The PDK used here is ASAP7 with modified .lib files: the timing, capacitance and power values were changed, while the .lef, .gds and wire RC files are unchanged. All results below are for the modified .lib, and differ from what the original PDK gives.

File: src/rtl/uart_tx_arbiter.sv
// uart_tx_arbiter
//
// Shares one uart_send transmitter between NUM_REQ byte producers. One
// requester is picked per byte by round-robin; its byte is handed to
// uart_send with a one-cycle send_en pulse and then tracked against
// tx_busy. A requester can lock the grant across several bytes so that
// frames from different producers never interleave on the wire.
//
// Ports:
//   sys_clk      system clock
//   sys_rst      asynchronous, active-high reset
//   req_valid    per-requester byte valid
//   req_data     byte of requester i on bits [8i+7:8i]
//   req_lock     hold the grant for this requester's next byte
//   req_ready    one-hot accept strobe (combinational)
//   tx_busy      busy flag from uart_send
//   send_en      one-cycle start pulse to uart_send
//   send_data    byte being sent (held until the next transfer)
//   grant_id     requester whose byte is in flight (held until the next transfer)
//   locked       a locked frame is in progress
//   timeout_err  one-cycle pulse when tx_busy never rose after send_en
//
// Handshake: a byte moves on a rising sys_clk edge where req_valid[i] and
// req_ready[i] are both high. req_ready is only ever raised for the current
// winner, only in IDLE with tx_busy low, and only while that requester is
// valid. A requester may drop req_valid at any time without penalty.
//
// The FSM state register is state_q, named so checkers can bind to it.

module uart_tx_arbiter #(
    parameter int NUM_REQ      = 4,
    parameter int ID_W         = 2,
    parameter int BUSY_TIMEOUT = 16
) (
    input  logic                 sys_clk,
    input  logic                 sys_rst,
    input  logic [NUM_REQ-1:0]   req_valid,
    input  logic [8*NUM_REQ-1:0] req_data,
    input  logic [NUM_REQ-1:0]   req_lock,
    output logic [NUM_REQ-1:0]   req_ready,
    input  logic                 tx_busy,
    output logic                 send_en,
    output logic [7:0]           send_data,
    output logic [ID_W-1:0]      grant_id,
    output logic                 locked,
    output logic                 timeout_err
);

    localparam int CNT_W = $clog2(BUSY_TIMEOUT);

    typedef enum logic [1:0] {
        IDLE      = 2'd0,
        ISSUE     = 2'd1,
        WAIT_BUSY = 2'd2,
        WAIT_DONE = 2'd3
    } state_t;

    state_t           state_q;
    state_t           state_d;
    logic [CNT_W-1:0] cnt_q;

    logic               found;
    logic [ID_W-1:0]    win_id;
    logic [7:0]         win_data;
    logic               win_lock;
    logic [NUM_REQ-1:0] win_onehot;
    logic               accept;

    // Winner selection. grant_id doubles as the round-robin pointer: it is
    // always the id of the last accepted requester, so scanning from
    // grant_id+1 gives round-robin order. While locked, only the holder is
    // eligible; it sits at distance NUM_REQ in the scan, so the same loop
    // covers both cases.
    always_comb begin
        found      = 1'b0;
        win_id     = grant_id;
        win_data   = 8'h00;
        win_lock   = 1'b0;
        win_onehot = '0;
        for (int k = 1; k <= NUM_REQ; k++) begin
            for (int i = 0; i < NUM_REQ; i++) begin
                if (!found && req_valid[i]
                    && (i == (int'(grant_id) + k) % NUM_REQ)
                    && (!locked || i == int'(grant_id))) begin
                    found         = 1'b1;
                    win_id        = ID_W'(i);
                    win_data      = req_data[8*i +: 8];
                    win_lock      = req_lock[i];
                    win_onehot[i] = 1'b1;
                end
            end
        end
    end

    always_ff @(posedge sys_clk or posedge sys_rst) begin
        if (sys_rst) begin
            state_q <= IDLE;
        end else begin
            state_q <= state_d;
        end
    end

    always_comb begin
        state_d     = state_q;
        req_ready   = '0;
        send_en     = 1'b0;
        timeout_err = 1'b0;
        case (state_q)
            IDLE: begin
                // While uart_send is still busy nothing is offered.
                if (!tx_busy) begin
                    req_ready = win_onehot;
                    if (found) begin
                        state_d = ISSUE;
                    end
                end
            end
            ISSUE: begin
                send_en = 1'b1;
                state_d = WAIT_BUSY;
            end
            WAIT_BUSY: begin
                if (tx_busy) begin
                    state_d = WAIT_DONE;
                end else if (cnt_q == CNT_W'(BUSY_TIMEOUT - 1)) begin
                    // uart_send never started: drop the byte and move on.
                    timeout_err = 1'b1;
                    state_d     = IDLE;
                end
            end
            WAIT_DONE: begin
                if (!tx_busy) begin
                    state_d = IDLE;
                end
            end
            default: state_d = IDLE;
        endcase
    end

    assign accept = |(req_valid & req_ready);

    always_ff @(posedge sys_clk or posedge sys_rst) begin
        if (sys_rst) begin
            send_data <= 8'h00;
            grant_id  <= ID_W'(NUM_REQ - 1);
            locked    <= 1'b0;
            cnt_q     <= '0;
        end else begin
            if (accept) begin
                send_data <= win_data;
                grant_id  <= win_id;
                locked    <= win_lock;
            end else if (timeout_err) begin
                // A dead transmitter must not leave the other requesters
                // stalled behind a lock that will never be released.
                locked <= 1'b0;
            end

            if (state_q == ISSUE) begin
                cnt_q <= '0;
            end else if (state_q == WAIT_BUSY && !tx_busy && !timeout_err) begin
                cnt_q <= cnt_q + 1'b1;
            end
        end
    end

endmodule

File: config.mk
export PLATFORM = asap7
export DESIGN_NAME = uart_tx_arbiter
export DESIGN_NICKNAME = d
export VERILOG_FILES = /design/src/rtl/uart_tx_arbiter.sv
export SDC_FILE = /design/constraint.sdc
export NUM_CORES = 1
export LEC_CHECK = 0
export ABC_AREA = 1
export BC_NLDM_LIB_FILES = /design/modified/asap7sc7p5t_AO_RVT_FF_nldm_211120.lib /design/modified/asap7sc7p5t_INVBUF_RVT_FF_nldm_220122.lib /design/modified/asap7sc7p5t_OA_RVT_FF_nldm_211120.lib /design/modified/asap7sc7p5t_SIMPLE_RVT_FF_nldm_211120.lib /design/modified/asap7sc7p5t_SEQ_RVT_FF_nldm_220123.lib
export BUFFER_PORTS_ARGS = -buffer_cell BUFx2_ASAP7_75t_R
export CAP_MARGIN = 20
export CORE_MARGIN = 3
export CORE_UTILIZATION = 55
export CORNER = BC
export DETAILED_ROUTE_END_ITERATION = 7
export PLACE_DENSITY = 0.94
export SLEW_MARGIN = 20
export SYNTH_ARGS = -nofsm -noshare
export SYNTH_HDL_FRONTEND = slang
export SYNTH_SLANG_ARGS = --single-unit
export TNS_END_PERCENT = 5
File: constraint.sdc
# times in ps, capacitances in fF
create_clock -name sys_clk -period 880 [get_ports sys_clk]
set_clock_uncertainty 5 [all_clocks]
set_input_delay 88 -clock sys_clk [delete_from_list [all_inputs] [get_ports sys_clk]]
set_output_delay 88 -clock sys_clk [all_outputs]
set_load 2 [all_outputs]
File: asap7_excerpts/config.mk
# Excerpt of asap7/config.mk
# The design's config.mk overrides what is set with ?=.
export DONT_USE_CELLS          = *x1p*_ASAP7* *xp*_ASAP7*
export DONT_USE_CELLS          += SDF* ICG*
export MIN_ROUTING_LAYER       ?= M2
export MIN_CLK_ROUTING_LAYER   ?= M4
export MAX_ROUTING_LAYER       ?= M7
File: asap7_excerpts/tech.lef
# Excerpt of asap7/lef/asap7_tech_1x_201209.lef
LAYER M2
  TYPE ROUTING ;
  DIRECTION HORIZONTAL ;
  WIDTH 0.018 ;
  PITCH 0.045 0.036 ;
END M2
LAYER M3
  TYPE ROUTING ;
  DIRECTION VERTICAL ;
  PITCH 0.036 ;
  WIDTH 0.018 ;
END M3
LAYER M4
  TYPE ROUTING ;
  DIRECTION HORIZONTAL ;
  PITCH 0.048 ;
  WIDTH 0.024 ;
END M4
LAYER M5
  TYPE ROUTING ;
  DIRECTION VERTICAL ;
  PITCH 0.048 ;
  WIDTH 0.024 ;
END M5
LAYER M6
  TYPE ROUTING ;
  DIRECTION HORIZONTAL ;
  PITCH 0.064 ;
  WIDTH 0.032 ;
END M6
LAYER M7
  TYPE ROUTING ;
  DIRECTION VERTICAL ;
  PITCH 0.064 ;
  WIDTH 0.032 ;
  TYPE ROUTING ;
  DIRECTION VERTICAL ;
END M7
# Excerpt of asap7/lef/asap7sc7p5t_28_R_1x_220121a.lef
SITE asap7sc7p5t
  CLASS CORE ;
  SIZE 0.054 BY 0.270 ;
END asap7sc7p5t
File: asap7_excerpts/setRC.tcl
# Excerpt of asap7/setRC.tcl
# kohm/um and fF/um, for estimates until the routed wires are extracted.
set_layer_rc -layer M2 -resistance 4.62311E-02 -capacitance 1.84542E-01
set_layer_rc -layer M3 -resistance 3.63251E-02 -capacitance 1.53955E-01
set_layer_rc -layer M4 -resistance 2.03083E-02 -capacitance 1.89434E-01
set_layer_rc -layer M5 -resistance 1.93005E-02 -capacitance 1.71593E-01
set_layer_rc -layer M6 -resistance 1.18619E-02 -capacitance 1.76146E-01
set_layer_rc -layer M7 -resistance 1.25311E-02 -capacitance 1.47030E-01
set_wire_rc -signal -resistance 3.23151E-02 -capacitance 1.73323E-01
set_wire_rc -clock -resistance 5.13971E-02 -capacitance 1.44549E-01
File: asap7_excerpts/modified/cells.lib
/* Modified .lib (not the original ASAP7 values) */
/* An excerpt, not the whole library; the values are the modified ones that the flow read. It holds,
   for a selection of cell families, the type with the most instances after synthesis (run 1). Some
   cells of the worst setup path after layout (run 1) are included. Delay tables are given for some
   arcs of that path, cut to the rows and columns near its slews and loads. Further tables are
   examples, with their first few index points only. Units and nominal conditions, the same in each
   file, are given once. Other cells, attributes and tables are omitted. */
/* /design/modified/asap7sc7p5t_AO_RVT_FF_nldm_211120.lib (modified) */
library (asap7sc7p5t_AO_RVT_FF_nldm_211120) {
  delay_model : table_lookup;
  capacitive_load_unit (1,ff);
  leakage_power_unit : "1pW";
  time_unit : "1ps";
  voltage_unit : "1V";
  nom_voltage : 0.77;
  lu_table_template (delay_template_7x7_x1) {
    variable_1 : input_net_transition;
    variable_2 : total_output_net_capacitance;
  }
  cell (AOI21x1_ASAP7_75t_R) {
    area : 0.11664;
    leakage_power () {
      value : 78.3688;
    }
    pin (Y) {
      direction : output;
      function : "(!A1 * !B) + (!A2 * !B)";
      max_capacitance : 23.04;
      timing () {
        related_pin : "A2";
        timing_sense : negative_unate;
        timing_type : combinational;
        cell_rise (delay_template_7x7_x1) {
          index_1 ("20, 40");
          index_2 ("5.76, 11.52, 23.04");
          values ( \
            "32.3516, 51.9561, 90.9802", \
            "38.4895, 58.416, 97.2596" \
          );
        }
      }
    }
    pin (A1) {
      direction : input;
      capacitance : 1.14061;
    }
    pin (A2) {
      direction : input;
      capacitance : 1.00259;
    }
    pin (B) {
      direction : input;
      capacitance : 1.14229;
    }
  }
}
/* /design/modified/asap7sc7p5t_INVBUF_RVT_FF_nldm_220122.lib (modified) */
library (asap7sc7p5t_INVBUF_RVT_FF_nldm_211120) {
  lu_table_template (delay_template_7x7_x1) {
    variable_1 : input_net_transition;
    variable_2 : total_output_net_capacitance;
  }
  power_lut_template (power_template_7x7_x1) {
    variable_1 : input_transition_time;
    variable_2 : total_output_net_capacitance;
  }
  cell (BUFx12f_ASAP7_75t_R) {
    area : 0.26244;
    leakage_power () {
      value : 667.981;
    }
    pin (Y) {
      direction : output;
      function : "A";
      max_capacitance : 368.64;
    }
    pin (A) {
      direction : input;
      capacitance : 2.02936;
    }
  }
  cell (BUFx2_ASAP7_75t_R) {
    area : 0.0729;
    pin (Y) {
      direction : output;
      function : "A";
      max_capacitance : 92.16;
      timing () {
        related_pin : "A";
        timing_sense : positive_unate;
        timing_type : combinational;
        cell_fall (delay_template_7x7_x1) {
          index_1 ("20, 40");
          index_2 ("1.44, 2.88, 5.76");
          values ( \
            "20.8824, 23.4363, 27.7935", \
            "26.3501, 29.0528, 33.5586" \
          );
        }
      }
    }
    pin (A) {
      direction : input;
      capacitance : 0.450093;
    }
  }
  cell (INVx1_ASAP7_75t_R) {
    area : 0.04374;
    leakage_power () {
      value : 56.426;
    }
    pin (Y) {
      direction : output;
      function : "!A";
      max_capacitance : 46.08;
      internal_power () {
        related_pin : "A";
        rise_power (power_template_7x7_x1) {
          index_1 ("5, 10, 20");
          index_2 ("0.72, 1.44, 2.88");
          values ( \
            "0.181092, 0.186508, 0.190952", \
            "0.174361, 0.17762, 0.180919", \
            "0.176712, 0.177986, 0.179048" \
          );
        }
      }
    }
    pin (A) {
      direction : input;
      capacitance : 0.683716;
    }
  }
  cell (INVx8_ASAP7_75t_R) {
    area : 0.1458;
    pin (Y) {
      direction : output;
      function : "!A";
      max_capacitance : 368.64;
      timing () {
        related_pin : "A";
        timing_sense : negative_unate;
        timing_type : combinational;
        cell_rise (delay_template_7x7_x1) {
          index_1 ("40, 80, 160, 320");
          index_2 ("5.76, 11.52");
          values ( \
            "12.4565, 16.7747", \
            "16.6386, 22.5562", \
            "22.7725, 30.4745", \
            "31.9833, 42.17" \
          );
        }
      }
    }
    pin (A) {
      direction : input;
      capacitance : 5.12139;
    }
  }
}
/* /design/modified/asap7sc7p5t_OA_RVT_FF_nldm_211120.lib (modified) */
library (asap7sc7p5t_OA_RVT_FF_nldm_211120) {
  lu_table_template (delay_template_7x7_x1) {
    variable_1 : input_net_transition;
    variable_2 : total_output_net_capacitance;
  }
  cell (OA21x2_ASAP7_75t_R) {
    area : 0.10206;
    leakage_power () {
      value : 220.211;
    }
    pin (Y) {
      direction : output;
      function : "(A1 * B) + (A2 * B)";
      max_capacitance : 92.16;
      timing () {
        related_pin : "A1";
        timing_sense : positive_unate;
        timing_type : combinational;
        cell_rise (delay_template_7x7_x1) {
          index_1 ("5, 10, 20");
          index_2 ("1.44, 2.88");
          values ( \
            "28.2464, 32.8166", \
            "30.8857, 35.457", \
            "35.9461, 40.4703" \
          );
        }
      }
    }
    pin (A1) {
      direction : input;
      capacitance : 0.636908;
    }
    pin (A2) {
      direction : input;
      capacitance : 0.667945;
    }
    pin (B) {
      direction : input;
      capacitance : 0.655411;
    }
  }
}
/* /design/modified/asap7sc7p5t_SIMPLE_RVT_FF_nldm_211120.lib (modified) */
library (asap7sc7p5t_SIMPLE_RVT_FF_nldm_250407) {
  lu_table_template (delay_template_7x7) {
    variable_1 : input_net_transition;
    variable_2 : total_output_net_capacitance;
  }
  power_lut_template (power_template_7x7) {
    variable_1 : input_transition_time;
    variable_2 : total_output_net_capacitance;
  }
  cell (AND3x1_ASAP7_75t_R) {
    area : 0.08748;
    cell_leakage_power : 65.1271;
    leakage_power () {
      value : 65.1271;
    }
    pin (Y) {
      direction : output;
      function : "(A * B * C)";
      max_capacitance : 46.08;
      timing () {
        related_pin : "A";
        timing_sense : positive_unate;
        timing_type : combinational;
        cell_rise (delay_template_7x7) {
          index_1 ("5, 10, 20");
          index_2 ("0.72, 1.44, 2.88");
          values ( \
            "21.0051, 24.4189, 30.2483", \
            "22.6796, 26.0745, 31.8948", \
            "25.999, 29.4117, 35.2504" \
          );
        }
      }
    }
    pin (A) {
      direction : input;
      capacitance : 0.646789;
    }
    pin (B) {
      direction : input;
      capacitance : 0.606323;
    }
    pin (C) {
      direction : input;
      capacitance : 0.638963;
    }
  }
  cell (NAND2x1_ASAP7_75t_R) {
    area : 0.08748;
    cell_leakage_power : 70.1019;
    leakage_power () {
      value : 70.1019;
    }
    pin (Y) {
      direction : output;
      function : "(!A) + (!B)";
      max_capacitance : 46.08;
    }
    pin (A) {
      direction : input;
      capacitance : 1.28399;
    }
    pin (B) {
      direction : input;
      capacitance : 1.28585;
    }
  }
  cell (NAND3x1_ASAP7_75t_R) {
    area : 0.16038;
    pin (Y) {
      direction : output;
      function : "(!A) + (!B) + (!C)";
      max_capacitance : 46.08;
      timing () {
        related_pin : "A";
        timing_sense : negative_unate;
        timing_type : combinational;
        cell_rise (delay_template_7x7) {
          index_1 ("20, 40");
          index_2 ("0.72, 1.44, 2.88");
          values ( \
            "15.3329, 18.9977, 24.9467", \
            "20.2433, 24.9921, 32.7155" \
          );
        }
      }
    }
    pin (A) {
      direction : input;
      capacitance : 1.69061;
    }
    pin (B) {
      direction : input;
      capacitance : 1.64453;
    }
    pin (C) {
      direction : input;
      capacitance : 1.58676;
    }
  }
  cell (NOR2x1_ASAP7_75t_R) {
    area : 0.08748;
    cell_leakage_power : 95.4156;
    leakage_power () {
      value : 95.4156;
    }
    pin (Y) {
      direction : output;
      function : "(!A * !B)";
      max_capacitance : 46.08;
      timing () {
        related_pin : "B";
        timing_sense : negative_unate;
        timing_type : combinational;
        cell_rise (delay_template_7x7) {
          index_1 ("10, 20, 40");
          index_2 ("2.88, 5.76");
          values ( \
            "15.365, 24.0144", \
            "18.9873, 27.6797", \
            "24.287, 34.9045" \
          );
        }
        cell_fall (delay_template_7x7) {
          index_1 ("40, 80, 160");
          index_2 ("1.44, 2.88");
          values ( \
            "16.8396, 23.2086", \
            "21.6234, 29.996", \
            "28.0128, 38.9518" \
          );
        }
      }
      internal_power () {
        related_pin : "B";
        rise_power (power_template_7x7) {
          index_1 ("5, 10");
          index_2 ("0.72, 1.44");
          values ( \
            "1.01403, 1.03747", \
            "0.987977, 1.00741" \
          );
        }
      }
    }
    pin (A) {
      direction : input;
      capacitance : 1.18749;
    }
    pin (B) {
      direction : input;
      capacitance : 1.20357;
    }
  }
  cell (TIEHIx1_ASAP7_75t_R) {
    area : 0.04374;
    cell_leakage_power : 1.72969;
    leakage_power () {
      value : 1.72969;
    }
    pin (H) {
      direction : output;
      function : "1";
    }
  }
}
/* /design/modified/asap7sc7p5t_SEQ_RVT_FF_nldm_220123.lib (modified) */
library (asap7sc7p5t_SEQ_RVT_FF_nldm_220123) {
  lu_table_template (delay_template_7x7) {
    variable_1 : input_net_transition;
    variable_2 : total_output_net_capacitance;
  }
  power_lut_template (passive_power_template_7x1) {
    variable_1 : input_transition_time;
  }
  cell (DFFASRHQNx1_ASAP7_75t_R) {
    area : 0.37908;
    leakage_power () {
      value : 183.044;
    }
    pin (QN) {
      direction : output;
      function : "IQN";
      max_capacitance : 46.08;
      timing () {
        related_pin : "CLK";
        timing_sense : non_unate;
        timing_type : rising_edge;
        cell_fall (delay_template_7x7) {
          index_1 ("10, 20, 40");
          index_2 ("11.52, 23.04");
          values ( \
            "109.456, 150.742", \
            "113.631, 154.909", \
            "119.822, 161.151" \
          );
        }
      }
    }
    pin (CLK) {
      direction : input;
      capacitance : 0.583656;
      internal_power () {
        when : "(!D * !RESETN * !SETN * !QN)";
        rise_power (passive_power_template_7x1) {
          index_1 ("5, 10, 20");
          values ( \
            "0.511785, 0.50438, 0.497207" \
          );
        }
      }
    }
    pin (D) {
      direction : input;
      capacitance : 0.723178;
    }
    pin (RESETN) {
      direction : input;
      capacitance : 0.931374;
    }
    pin (SETN) {
      direction : input;
      capacitance : 1.35077;
    }
    ff (IQN,IQNN) {
      clear : "!SETN";
      clocked_on : "CLK";
      next_state : "!D";
      preset : "!RESETN";
    }
  }
}
(results with the modified .lib)
[Cells and area after synthesis (run 1), for the excerpt's cell types]
Instances and area
  INVx1: number 68, area of all instances 2.974 um2
  NOR2x1: number 66, area of all instances 5.774 um2
  AOI21x1: number 23, area of all instances 2.683 um2
  DFFASRHQNx1: number 17, area of all instances 6.444 um2
  NAND2x1: number 15, area of all instances 1.312 um2
  AND3x1: number 6, area of all instances 0.525 um2
  OA21x2: number 5, area of all instances 0.510 um2
  BUFx12f: number 3, area of all instances 0.787 um2
  BUFx2: number 3, area of all instances 0.219 um2
  NAND3x1: number 1, area of all instances 0.160 um2
  INVx8: number 1, area of all instances 0.146 um2
  TIEHIx1: number 1, area of all instances 0.044 um2
  other types (19): number 42, area of all instances 6.269 um2
  total: number 251, area of all instances 27.848 um2

[Slew, load and delay along the final worst setup path (run 1)]
Extracted parasitics: loads include the wires, and delays are computed at the effective capacitance, not at the whole load.
Start of the path
  path type: flip-flop to output port
  clock arrival at the launching flip-flop: 40.3 ps
Arc by arc
  DFFASRHQNx1: timing arc CLK to QN, edge in and out rise to fall, wire delay to the input 0.0 ps, slew at the input 30.7 ps, fanout 6, load capacitance 14.41 fF, arc delay 126.7 ps
  INVx8: timing arc A to Y, edge in and out fall to rise, wire delay to the input 1.1 ps, slew at the input 125.7 ps, fanout 3, load capacitance 4.02 fF, arc delay 18.0 ps
  NAND2x2: timing arc B to Y, edge in and out rise to fall, wire delay to the input 0.3 ps, slew at the input 23.0 ps, fanout 3, load capacitance 4.17 fF, arc delay 16.7 ps
  NOR2x1: timing arc B to Y, edge in and out fall to rise, wire delay to the input 0.3 ps, slew at the input 38.5 ps, fanout 2, load capacitance 3.40 fF, arc delay 25.7 ps
  NOR2x2: timing arc A to Y, edge in and out rise to fall, wire delay to the input 0.3 ps, slew at the input 34.9 ps, fanout 2, load capacitance 5.28 fF, arc delay 22.7 ps
  NAND2x1: timing arc B to Y, edge in and out fall to rise, wire delay to the input 0.6 ps, slew at the input 27.3 ps, fanout 2, load capacitance 2.53 fF, arc delay 24.7 ps
  NOR3x1: timing arc A to Y, edge in and out rise to fall, wire delay to the input 0.2 ps, slew at the input 31.1 ps, fanout 2, load capacitance 2.92 fF, arc delay 22.2 ps
  NAND3x1: timing arc A to Y, edge in and out fall to rise, wire delay to the input 0.2 ps, slew at the input 35.7 ps, fanout 2, load capacitance 2.53 fF, arc delay 29.2 ps
  NOR3x1: timing arc A to Y, edge in and out rise to fall, wire delay to the input 0.2 ps, slew at the input 39.5 ps, fanout 2, load capacitance 2.39 fF, arc delay 22.3 ps
  NAND2x1: timing arc B to Y, edge in and out fall to rise, wire delay to the input 0.1 ps, slew at the input 32.1 ps, fanout 1, load capacitance 1.70 fF, arc delay 22.3 ps
  NOR3x1: timing arc A to Y, edge in and out rise to fall, wire delay to the input 0.1 ps, slew at the input 25.7 ps, fanout 1, load capacitance 1.05 fF, arc delay 13.9 ps
  AOI21x1: timing arc A2 to Y, edge in and out fall to rise, wire delay to the input 0.0 ps, slew at the input 20.8 ps, fanout 10, load capacitance 13.58 fF, arc delay 58.2 ps
  NOR2x1: timing arc B to Y, edge in and out rise to fall, wire delay to the input 0.5 ps, slew at the input 115.2 ps, fanout 2, load capacitance 1.52 fF, arc delay 24.9 ps
  BUFx2: timing arc A to Y, edge in and out fall to fall, wire delay to the input 0.1 ps, slew at the input 31.6 ps, fanout 1, load capacitance 2.34 fF, arc delay 25.6 ps
At the end point
  arrival time: 497.5 ps
  required time: 787.0 ps
  path slack: 289.5 ps

(results with the modified .lib)
==> results of run 1 <==
==> per-stage QoR <==
step           utilization [%]  instance area (um^2)  setup slack [ps]  total power (W)  hold WS (ps)
6_report                  69.8                  33.3               289         0.000372          52.7
3_3_place_gp              69.2                  33.0               354         0.000352          61.3
2_1_floorplan                -                  28.5               453         0.000332          67.1
3_5_place_dp              69.2                  33.0               343         0.000356          61.8
4_1_cts                   69.8                  33.3               290         0.000374          53.7
5_1_grt                   69.8                  33.3               267         0.000386          52.2
==> synthesized netlist by cell type <==
cell and n:
AOI211x1 3, BUFx12f 3, NOR3x1 4, INVx3 1
TIEHIx1 1, INVx4 1, DFFASRHQNx1 17, NOR2x1 66
NAND2x2 6, AND2x2 4, AO21x1 2, BUFx2 3
BUFx4f 1, OA21x2 5, NAND2x1 15, NOR3x2 2
BUFx6f 1, INVx8 1, AND3x1 6, AND3x2 2
NAND3x1 1, AO21x2 1, NOR2x2 6, INVx6 1
INVx1 68, OA211x2 1, NAND3x2 2, AOI21x1 23
INVx2 1, AO31x2 1, AOI221x1 2
==> area by class of cell <==
cell class | instances | area, um^2
Clock buffer | 3 | 0.219
Fill cell | 238 | 14.4
Sequential cell | 17 | 6.44
Clock inverter | 1 | 0.0729
Tap cell | 50 | 1.46
Timing Repair Buffer | 59 | 4.30
Multi-Input combinational cell | 152 | 16.6
Tie cell | 17 | 0.744
Inverter | 73 | 3.46
==> cell families (layout without fill, tap and decap cells) <==
| kind of cell | count (synthesis) | after routing | share of synthesized area (%) |
|---|---|---|---|
| AO/OA/AOI/OAI | 38 | 38 | 17.1 |
| other | 1 | 17 | 0.157 |
| flip-flops | 17 | 17 | 23.1 |
| AND/OR/NAND/NOR | 114 | 114 | 42.7 |
| buffers and inverters | 81 | 136 | 17.0 |
==> power by group <==
group          internal, W  switching, W
clock network   0.00000772     0.0000113
registers        0.0000763     0.0000166
logic             0.000121      0.000139
total             0.000205      0.000167
==> how the worst min path moves through the flow <==
stage / from / to / slack [ps]
4_1_cts: tx_busy / state_q[1]$_DFFE_PP0P_ / 54
3_3_place_gp: send_data[1]$_DFFE_PP0P_ / send_data[1]$_DFFE_PP0P_ / 61
5_1_grt: tx_busy / state_q[0]$_DFFE_PP0P_ / 52
3_5_place_dp: send_data[0]$_DFFE_PP0P_ / send_data[0]$_DFFE_PP0P_ / 62
6_report: tx_busy / state_q[1]$_DFFE_PP0P_ / 53
2_1_floorplan: send_data[0]$_DFFE_PP0P_ / send_data[0]$_DFFE_PP0P_ / 67
==> layer usage <==
layer / wire length, um / vias to the layer above / global-route usage [%]
M1: - / 855 / -
M2: 194 / 1044 / 7.61
M3: 291 / 134 / 8.74
M4: 48 / 50 / 1.53
M5: 105 / 0 / 4.55
M6: 0 / 0 / 0
M7: 0 / - / 0
==> state kept, by name (all words and copies together), names as in the netlist <==
| name | flops |
|---|---|
| cnt_q | 4 |
| grant_id | 2 |
| locked | 1 |
| send_data | 8 |
| state_q | 2 |
==> critical path, stage by stage (launching register included) <==
cell         delay [ps]
DFFASRHQNx1         127
INVx8                18
NAND2x2              17
NOR2x1               26
NOR2x2               23
NAND2x1              25
NOR3x1               22
NAND3x1              29
NOR3x1               22
NAND2x1              22
NOR3x1               14
AOI21x1              58
NOR2x1               25
BUFx2                26
==> reports/metrics.cfg, run 1 <==
[final_layout]
fin_cells = 372
syn2layout_area_growth_pct = 19.7
final_common_cell = INVx1
final_cell_mix = INVx1 (68), NOR2x1 (66), BUFx2 (62), AOI21x1 (23)
num-nets-final = 366
diodes = 0
drive_gt1_share_pct = 30.4

[setup_path]
crit_arrival_ps = 498
cp.required_ps = 787
worstSetupPathType = register to output port
crit_fanout = 10
setup.worst_path.start_class = register
r2r_setup_slack_ps = 389
crit_path_end = req_ready[2]
end_kind = output port
reg2regPathDepth = 15
reg2reg_from = grant_id[1]$_DFFE_PP1P_
startpoint = grant_id[1]$_DFFE_PP1P_
r2r_end = send_data[3]$_DFFE_PP0P_

[clock_tree]
numCtsBuffers = 3
cts_resized = 0
cts_hold_buffers = 0
cts_tree = done
cts.sinks = 17
clk_pin_slew_worst_paths_ps = 31
clk_latency_ps = 41
htree_levels = 1
postCtsSetupBuffers = 0
root_buffer = BUFx2
clock_path_buffers = 2

[status]
status = finished clean

[flow_run]
max_cap_violations = 0

[global_route]
gr-total-overflow = 0
grt_max_degree = 20
track_usage_pct = 4.55
grt_pass1_vias = 2039
grt_pass1_wl_um = 1020

[worst_hold_path]
hold_path_class = primary input to register
whs_path_depth = 3

[timing]
setup_viol = 0
worst_pin_slew_ps = 144
rsz0062_at_grt = no
tns_ps = 0
slew_headroom_pct = 54.9
slew_viol_final = 0
min_period_over_period_pct = 67.1
timing.fmax_ghz = 1.69
finalHoldViolCount = 0
final.min_clock_period_ps = 591

[power]
p_leak_nw = 25.0
power_density_nw_per_um2 = 11200
vdd_drop_max_v = 0.00259

[routing]
drc_errors = 0
drt_iter0_markers = 20
detail_route.first_pass.iterations = 4
via_count = 2083
detail-route-antenna-nets = 0
routed_wl_um = 640
avgRoutedWirePerCell_um = 1.72
via_per_inst = 5.60

[floorplan]
ios = 60
core_um2 = 47.7
dieWidth_um = 13.1
rows = 25
die_area_um2 = 172
dieHeight_um = 13.1
start_util_pct = 58.3

[logic_synthesis]
post_synth_instance_area_um2 = 27.8
synth_top_area_share_pct = 23.1
yosys_register_bits = 17
avgSynthCellArea_um2 = 0.111
yosysSeqAreaShare_pct = 23.1
synth_cell_types = 31
synth_cells = 251
yosys.area.top_type = DFFASRHQNx1
yosys_warnings = 1
synth_area_leaders = DFFASRHQNx1 (23%), NOR2x1 (21%), INVx1 (11%), AOI21x1 (9.6%), NAND2x1 (4.7%)

[placement]
gp_congestion = 0.509
portBuffers = 59
dp_cells = 368
dp_hpwl_um = 577

No activity file was read; power rests on OpenSTA's default activity.
==> run 2: changes to the inputs <==
- ABC_AREA: 1 -> 0
- CORE_UTILIZATION: 55 -> 50
- PLACE_DENSITY: 0.94 -> 0.92
- clock period: 880 -> 570 ps (I/O delays scaled with it)
(results with the modified .lib)
==> reports/metrics.cfg, run 2 <==
[status]
status = finished clean

[floorplan]
start_util_pct = 52.3  ; -6.0 points
rows = 22  ; -12%
die_area_um2 = 148  ; -14%
dieWidth_um = 12.2  ; -7.1%
ios = 60  ; unchanged
core_um2 = 36.6  ; -23%
dieHeight_um = 12.2  ; -7.1%

[worst_hold_path]
hold_path_class = primary input to async pin

[routing]
avgRoutedWirePerCell_um = 2.13  ; +24%
drc_errors = 0  ; unchanged
detail_route.first_pass.iterations = 2  ; -2
detail-route-antenna-nets = 0  ; unchanged
drt_iter0_markers = 32  ; +60%
via_per_inst = 6.46  ; +15%
drt-m2-wl_um = 194  ; unchanged
via_count = 1680  ; -19%
wl_m4_um = 77  ; +60%
wl_m3_um = 220  ; -24%
routed_wl_um = 554  ; -13%

[clock_tree]
clk_latency_ps = 39  ; -2 ps
cts_hold_buffers = 0  ; unchanged
cts.sinks = 17  ; unchanged
cts_resized = 0  ; unchanged
clock_path_buffers = 2  ; unchanged
cts_tree = done
postCtsSetupBuffers = 0  ; unchanged
htree_levels = 1  ; unchanged
numCtsBuffers = 3  ; unchanged
root_buffer = BUFx2
clk_pin_slew_worst_paths_ps = 30  ; about the same

[setup_path]
crit_fanout = 21  ; +11
reg2reg_from = grant_id[1]$_DFFE_PP1P_
crit_arrival_ps = 498  ; about the same
r2r_setup_slack_ps = 88  ; -301 ps
setup.worst_path.start_class = register
r2r_end = send_data[4]$_DFFE_PP0P_
end_kind = register
worstSetupPathType = register to register
startpoint = grant_id[1]$_DFFE_PP1P_
cp.required_ps = 586  ; -201 ps
reg2regPathDepth = 7  ; -8

[placement]
portBuffers = 59  ; unchanged
dp_hpwl_um = 468  ; -19%
gp_congestion = 0.511  ; +0.53%

[logic_synthesis]
synth_top_area_share_pct = 33.7  ; +11 points
synth_area_leaders = DFFASRHQNx1 (34%), AO222x2 (8.2%), AO21x1 (6.4%), AND2x2 (5.9%), NAND2x1 (5.9%)
post_synth_xor_area_fraction_pct = 0.838  ; +0.84 points
post_synth_instance_area_um2 = 19.1  ; -31%
synth_ff_type = DFFASRHQNx1
async_flop_share_pct = 100  ; unchanged
synth_fa_ha_area_share_pct = 0  ; unchanged
synthTopCellsByCount = INVx1 (19), DFFASRHQNx1 (17), AO21x1 (14)
yosysMostFrequentCell = INVx1
synth_cells = 146  ; -42%
yosys_register_bits = 17  ; unchanged
synth_cell_types = 30  ; -3.2%
synth_comb_area_leader = compound AO/OA/AOI/OAI gates
avgSynthCellArea_um2 = 0.131  ; +18%
yosys_warnings = 1  ; unchanged
yosys.area.top_type = DFFASRHQNx1
yosysSeqAreaShare_pct = 33.7  ; +11 points
synthSimpleGateAreaFrac_pct = 18.9  ; -24 points
synth_compound_area_share_pct = 36.5  ; +19 points

[timing]
holdWs_ps = 24.5  ; -28.2 ps
slew_headroom_pct = 57.9  ; +3.0 points
rsz0062_at_grt = no
tns_ps = 0  ; unchanged
final.min_clock_period_ps = 482
slew_viol_final = 0  ; unchanged
worst_pin_slew_ps = 135  ; -9.61 ps
setup_viol = 0  ; unchanged
min_period_over_period_pct = 84.5
finalHoldViolCount = 0  ; unchanged
timing.fmax_ghz = 2.08

[global_route]
grt_max_degree = 22  ; +10%
track_usage_pct = 4.36  ; -0.19 points
grt_pass1_vias = 1558  ; -24%
gr-total-overflow = 0  ; unchanged
grt_pass1_wl_um = 819  ; -20%

[final_layout]
num-nets-final = 260  ; -29%
reg.largest.list = send_data: 8 flops, cnt_q: 4 flops
multi_input_area_um2 = 10.8  ; -35%
final_common_cell = BUFx2
final_util_pct = 68.1  ; -1.7 points
register_area_um2 = 6.44  ; unchanged
syn2layout_area_growth_pct = 30.2
regMostFlops = send_data
largest_register_ffs = 8  ; unchanged
final_cell_mix = BUFx2 (62), INVx1 (19), DFFASRHQNx1 (17), TIEHIx1 (17), AO21x1 (14)
drive_gt1_share_pct = 50.5  ; +20 points
nFillCells = 184  ; -23%
diodes = 0  ; unchanged

[power]
power_density_nw_per_um2 = 18300  ; +64%
vdd_drop_max_v = 0.00473  ; +83%
p_leak_nw = 15.3  ; -39%

[flow_run]
max_cap_violations = 0  ; unchanged

[run 2: cell types whose count changed in the layout (fill, tap and decap cells not counted), sizes merged, moves of 3 or more]
cell and delta:
AND3 -4, AO222 +9, AND2 +9, AO32 +4, NOR2 -69, OA21 +5, INV -53, NOR3 -5
AOI21 -22, OAI21 +5, OA211 +4, AO21 +12, NAND2 -8, NAND3 -3
[run 2: logic make-up after synthesis]
| family | count (synthesis) |
|---|---|
| AO/OA/AOI/OAI | 56 |
| other | 1 |
| buffers and inverters | 31 |
| XOR/XNOR | 1 |
| flip-flops | 17 |
| AND/OR/NAND/NOR | 40 |
[run 2: layout make-up]
| cell class | count | area share [%] |
|---|---|---|
| clock inverter | 1 | 0.293 |
| inverter | 20 | 3.63 |
| timing repair buffer | 61 | 18.0 |
| tap | 44 | 5.15 |
| tie | 17 | 2.99 |
| clock buffer | 3 | 0.878 |
| sequential | 17 | 25.9 |
| multi-input combinational | 97 | 43.2 |
[run 2: metal layers]
layer | vias up | part of all wire (%) | global-route usage [%]
M7 | - | 0 | 0
M6 | 0 | 0 | 0
M5 | 0 | 11 | 3.05
M4 | 31 | 14 | 2.42
M3 | 137 | 40 | 7.49
M2 | 868 | 35 | 8.65
M1 | 644 | - | -
[run 2: how the worst max path moves through the flow]
stage	endpoint	slack, ps	depth (start not counted)
after floorplan	send_data[2]$_DFFE_PP0P_	162	9
after global placement	locked$_DFFE_PP0P_	112	8
after detailed placement	send_data[4]$_DFFE_PP0P_	99	7
after CTS	send_data[4]$_DFFE_PP0P_	93	7
after global routing	send_data[4]$_DFFE_PP0P_	85	7
final	send_data[4]$_DFFE_PP0P_	88	7
[run 2: worst max-delay path: stages, from the launching register on]
cell and delay (ps):
DFFASRHQNx1 99, OA211x2 84, AO21x2 37, OR5x1 52, OA211x2 60, AO31x2 58, NAND2x1 28, OA21x2 35
[run 2: stage by stage]
stage / instances / total power [W] / setup slack (ps) / cell area [um^2]
floorplan: 162 / 0.000383 / 162 / 19.8
global placement: 256 / 0.000426 / 112 / 24.6
detailed placement: 256 / 0.000429 / 99.3 / 24.6
CTS: 260 / 0.000456 / 93.0 / 24.9
global route: 260 / 0.000470 / 85.2 / 24.9
finish: 260 / 0.000456 / 88.1 / 24.9
[run 2: report_power, final]
group          switching, W  internal (W)  leakage, nW
combinational      0.000118      0.000174         13.2
clock             0.0000168     0.0000119        0.252
sequential        0.0000226      0.000112         1.91
total              0.000158      0.000298         15.3
==> run 3: changes to the inputs <==
- clock period: 570 -> 500 ps (I/O delays scaled with it)
(results with the modified .lib)
==> reports/metrics.cfg, run 3 (synthesized netlist as in run 2, its figures left out) <==
[setup_path]
reg2regPathDepth = 7  ; unchanged
reg2reg_from = grant_id[1]$_DFFE_PP1P_
crit_fanout = 21  ; unchanged
setup.worst_path.start_class = register
end_kind = register
worstSetupPathType = register to register
cp.required_ps = 516  ; -70 ps
crit_arrival_ps = 488  ; -10 ps
r2r_setup_slack_ps = 28  ; -60 ps
r2r_end = locked$_DFFE_PP0P_

[floorplan]
rows = 22  ; unchanged
core_um2 = 36.6  ; unchanged
dieHeight_um = 12.2  ; unchanged
dieWidth_um = 12.2  ; unchanged
die_area_um2 = 148  ; unchanged
start_util_pct = 52.3  ; unchanged
ios = 60  ; unchanged

[routing]
detail_route.first_pass.iterations = 4  ; +2
detail-route-antenna-nets = 0  ; unchanged
drt_iter0_markers = 41  ; +28%
drc_errors = 0  ; unchanged
avgRoutedWirePerCell_um = 2.14  ; +0.54%
via_count = 1667  ; -0.77%
via_per_inst = 6.41  ; -0.77%
routed_wl_um = 557  ; +0.54%

[global_route]
track_usage_pct = 4.44  ; +0.087 points
grt_pass1_vias = 1567  ; +0.58%
grt_pass1_wl_um = 852  ; +4.0%
grt_max_degree = 22  ; unchanged
gr-total-overflow = 0  ; unchanged

[timing]
worst_pin_slew_ps = 129  ; -5.47 ps
timing.fmax_ghz = 2.12  ; +2.0%
finalHoldViolCount = 0  ; unchanged
slew_headroom_pct = 59.6  ; +1.7 points
holdWs_ps = 16.9  ; -7.54 ps
slew_viol_final = 0  ; unchanged
rsz0062_at_grt = no
final.min_clock_period_ps = 472  ; -9.55 ps
tns_ps = 0  ; unchanged
setup_viol = 0  ; unchanged
min_period_over_period_pct = 94.5  ; +9.9 points

[final_layout]
syn2layout_area_growth_pct = 30.2  ; unchanged
final_cell_mix = BUFx2 (62), INVx1 (19), DFFASRHQNx1 (17), TIEHIx1 (17), AO21x1 (14)
nFillCells = 201  ; +9.2%
fin_cells = 260  ; unchanged
num-nets-final = 260  ; unchanged
final_common_cell = BUFx2
reg.largest.list = send_data: 8 flops, cnt_q: 4 flops
multi_input_area_um2 = 10.8  ; unchanged
diodes = 0  ; unchanged
regMostFlops = send_data
largest_register_ffs = 8  ; unchanged
drive_gt1_share_pct = 50.5  ; unchanged
register_area_um2 = 6.44  ; unchanged

[placement]
portBuffers = 59  ; unchanged
dp_cells = 256  ; unchanged
gp_congestion = 0.521  ; +1.9%
dp_hpwl_um = 466  ; -0.51%

[clock_tree]
htree_levels = 1  ; unchanged
root_buffer = BUFx2
postCtsSetupBuffers = 0  ; unchanged
clock_path_buffers = 2  ; unchanged
cts_tree = done
cts.sinks = 17  ; unchanged
clk_pin_slew_worst_paths_ps = 30  ; about the same
numCtsBuffers = 3  ; unchanged
clk_latency_ps = 39  ; about the same
cts_hold_buffers = 0  ; unchanged
cts_resized = 0  ; unchanged

[power]
p_leak_nw = 15.3  ; unchanged
vdd_drop_max_v = 0.00567  ; +20%
power_density_nw_per_um2 = 20800  ; +14%
power.total_w = 0.000518  ; +14%

[flow_run]
max_cap_violations = 0  ; unchanged

[worst_hold_path]
hold_path_class = primary input to async pin

[status]
status = finished clean

## run 3: cell counts in the layout (fill, tap and decap cells not counted)
No cell type changed its count.
## run 3: critical path, cell delays in order (launching register included)
cell and delay, ps:
DFFASRHQNx1 97, OA211x2 83, AO21x2 36, OR5x1 51, OA211x2 58, AO31x2 58, OAI21x1 25, OA21x2 36
## run 3: worst max-delay path by stage
stage	slack (ps)	cells past startpoint	endpoint	from
final	28	7	locked$_DFFE_PP0P_	grant_id[1]$_DFFE_PP1P_
after global routing	18	7	send_data[3]$_DFFE_PP0P_	grant_id[1]$_DFFE_PP1P_
after CTS	31	7	send_data[3]$_DFFE_PP0P_	grant_id[1]$_DFFE_PP1P_
after detailed placement	38	7	send_data[3]$_DFFE_PP0P_	grant_id[1]$_DFFE_PP1P_
after global placement	44	7	locked$_DFFE_PP0P_	grant_id[1]$_DFFE_PP1P_
after floorplan	92	9	send_data[2]$_DFFE_PP0P_	grant_id[0]$_DFFE_PP1P_
## run 3: area by class of cell
| cell class | instances | area share (%) |
|---|---|---|
| multi-input combinational | 97 | 43.2 |
| sequential | 17 | 25.9 |
| timing repair buffer | 61 | 18.0 |
| tap | 44 | 5.15 |
| inverter | 20 | 3.63 |
| tie | 17 | 2.99 |
| clock buffer | 3 | 0.878 |
| clock inverter | 1 | 0.293 |
## run 3: routing by layer
metal	wire length, um	up-vias	GRT usage, %
M5	67	0	3.08
M3	216	145	7.41
M6	0	0	0
M4	86	29	2.44
M7	0	-	0
M1	-	644	-
M2	187	849	9.13
## run 3: power by group
part	internal, W	switching [W]
Sequential	0.000128	0.0000241
Combinational	0.000198	0.000136
Clock	0.0000136	0.0000190
Total	0.000339	0.000179
## run 3: per-stage QoR
stage | area (um^2) | setup slack, ps | util [%]
finish | 24.9 | 27.7 | 68.1
detailed placement | 24.6 | 37.7 | 67.3
floorplan | 19.8 | 92.5 | -
global placement | 24.6 | 44.0 | 67.3
global route | 24.9 | 18.1 | 68.1
CTS | 24.9 | 30.7 | 68.1
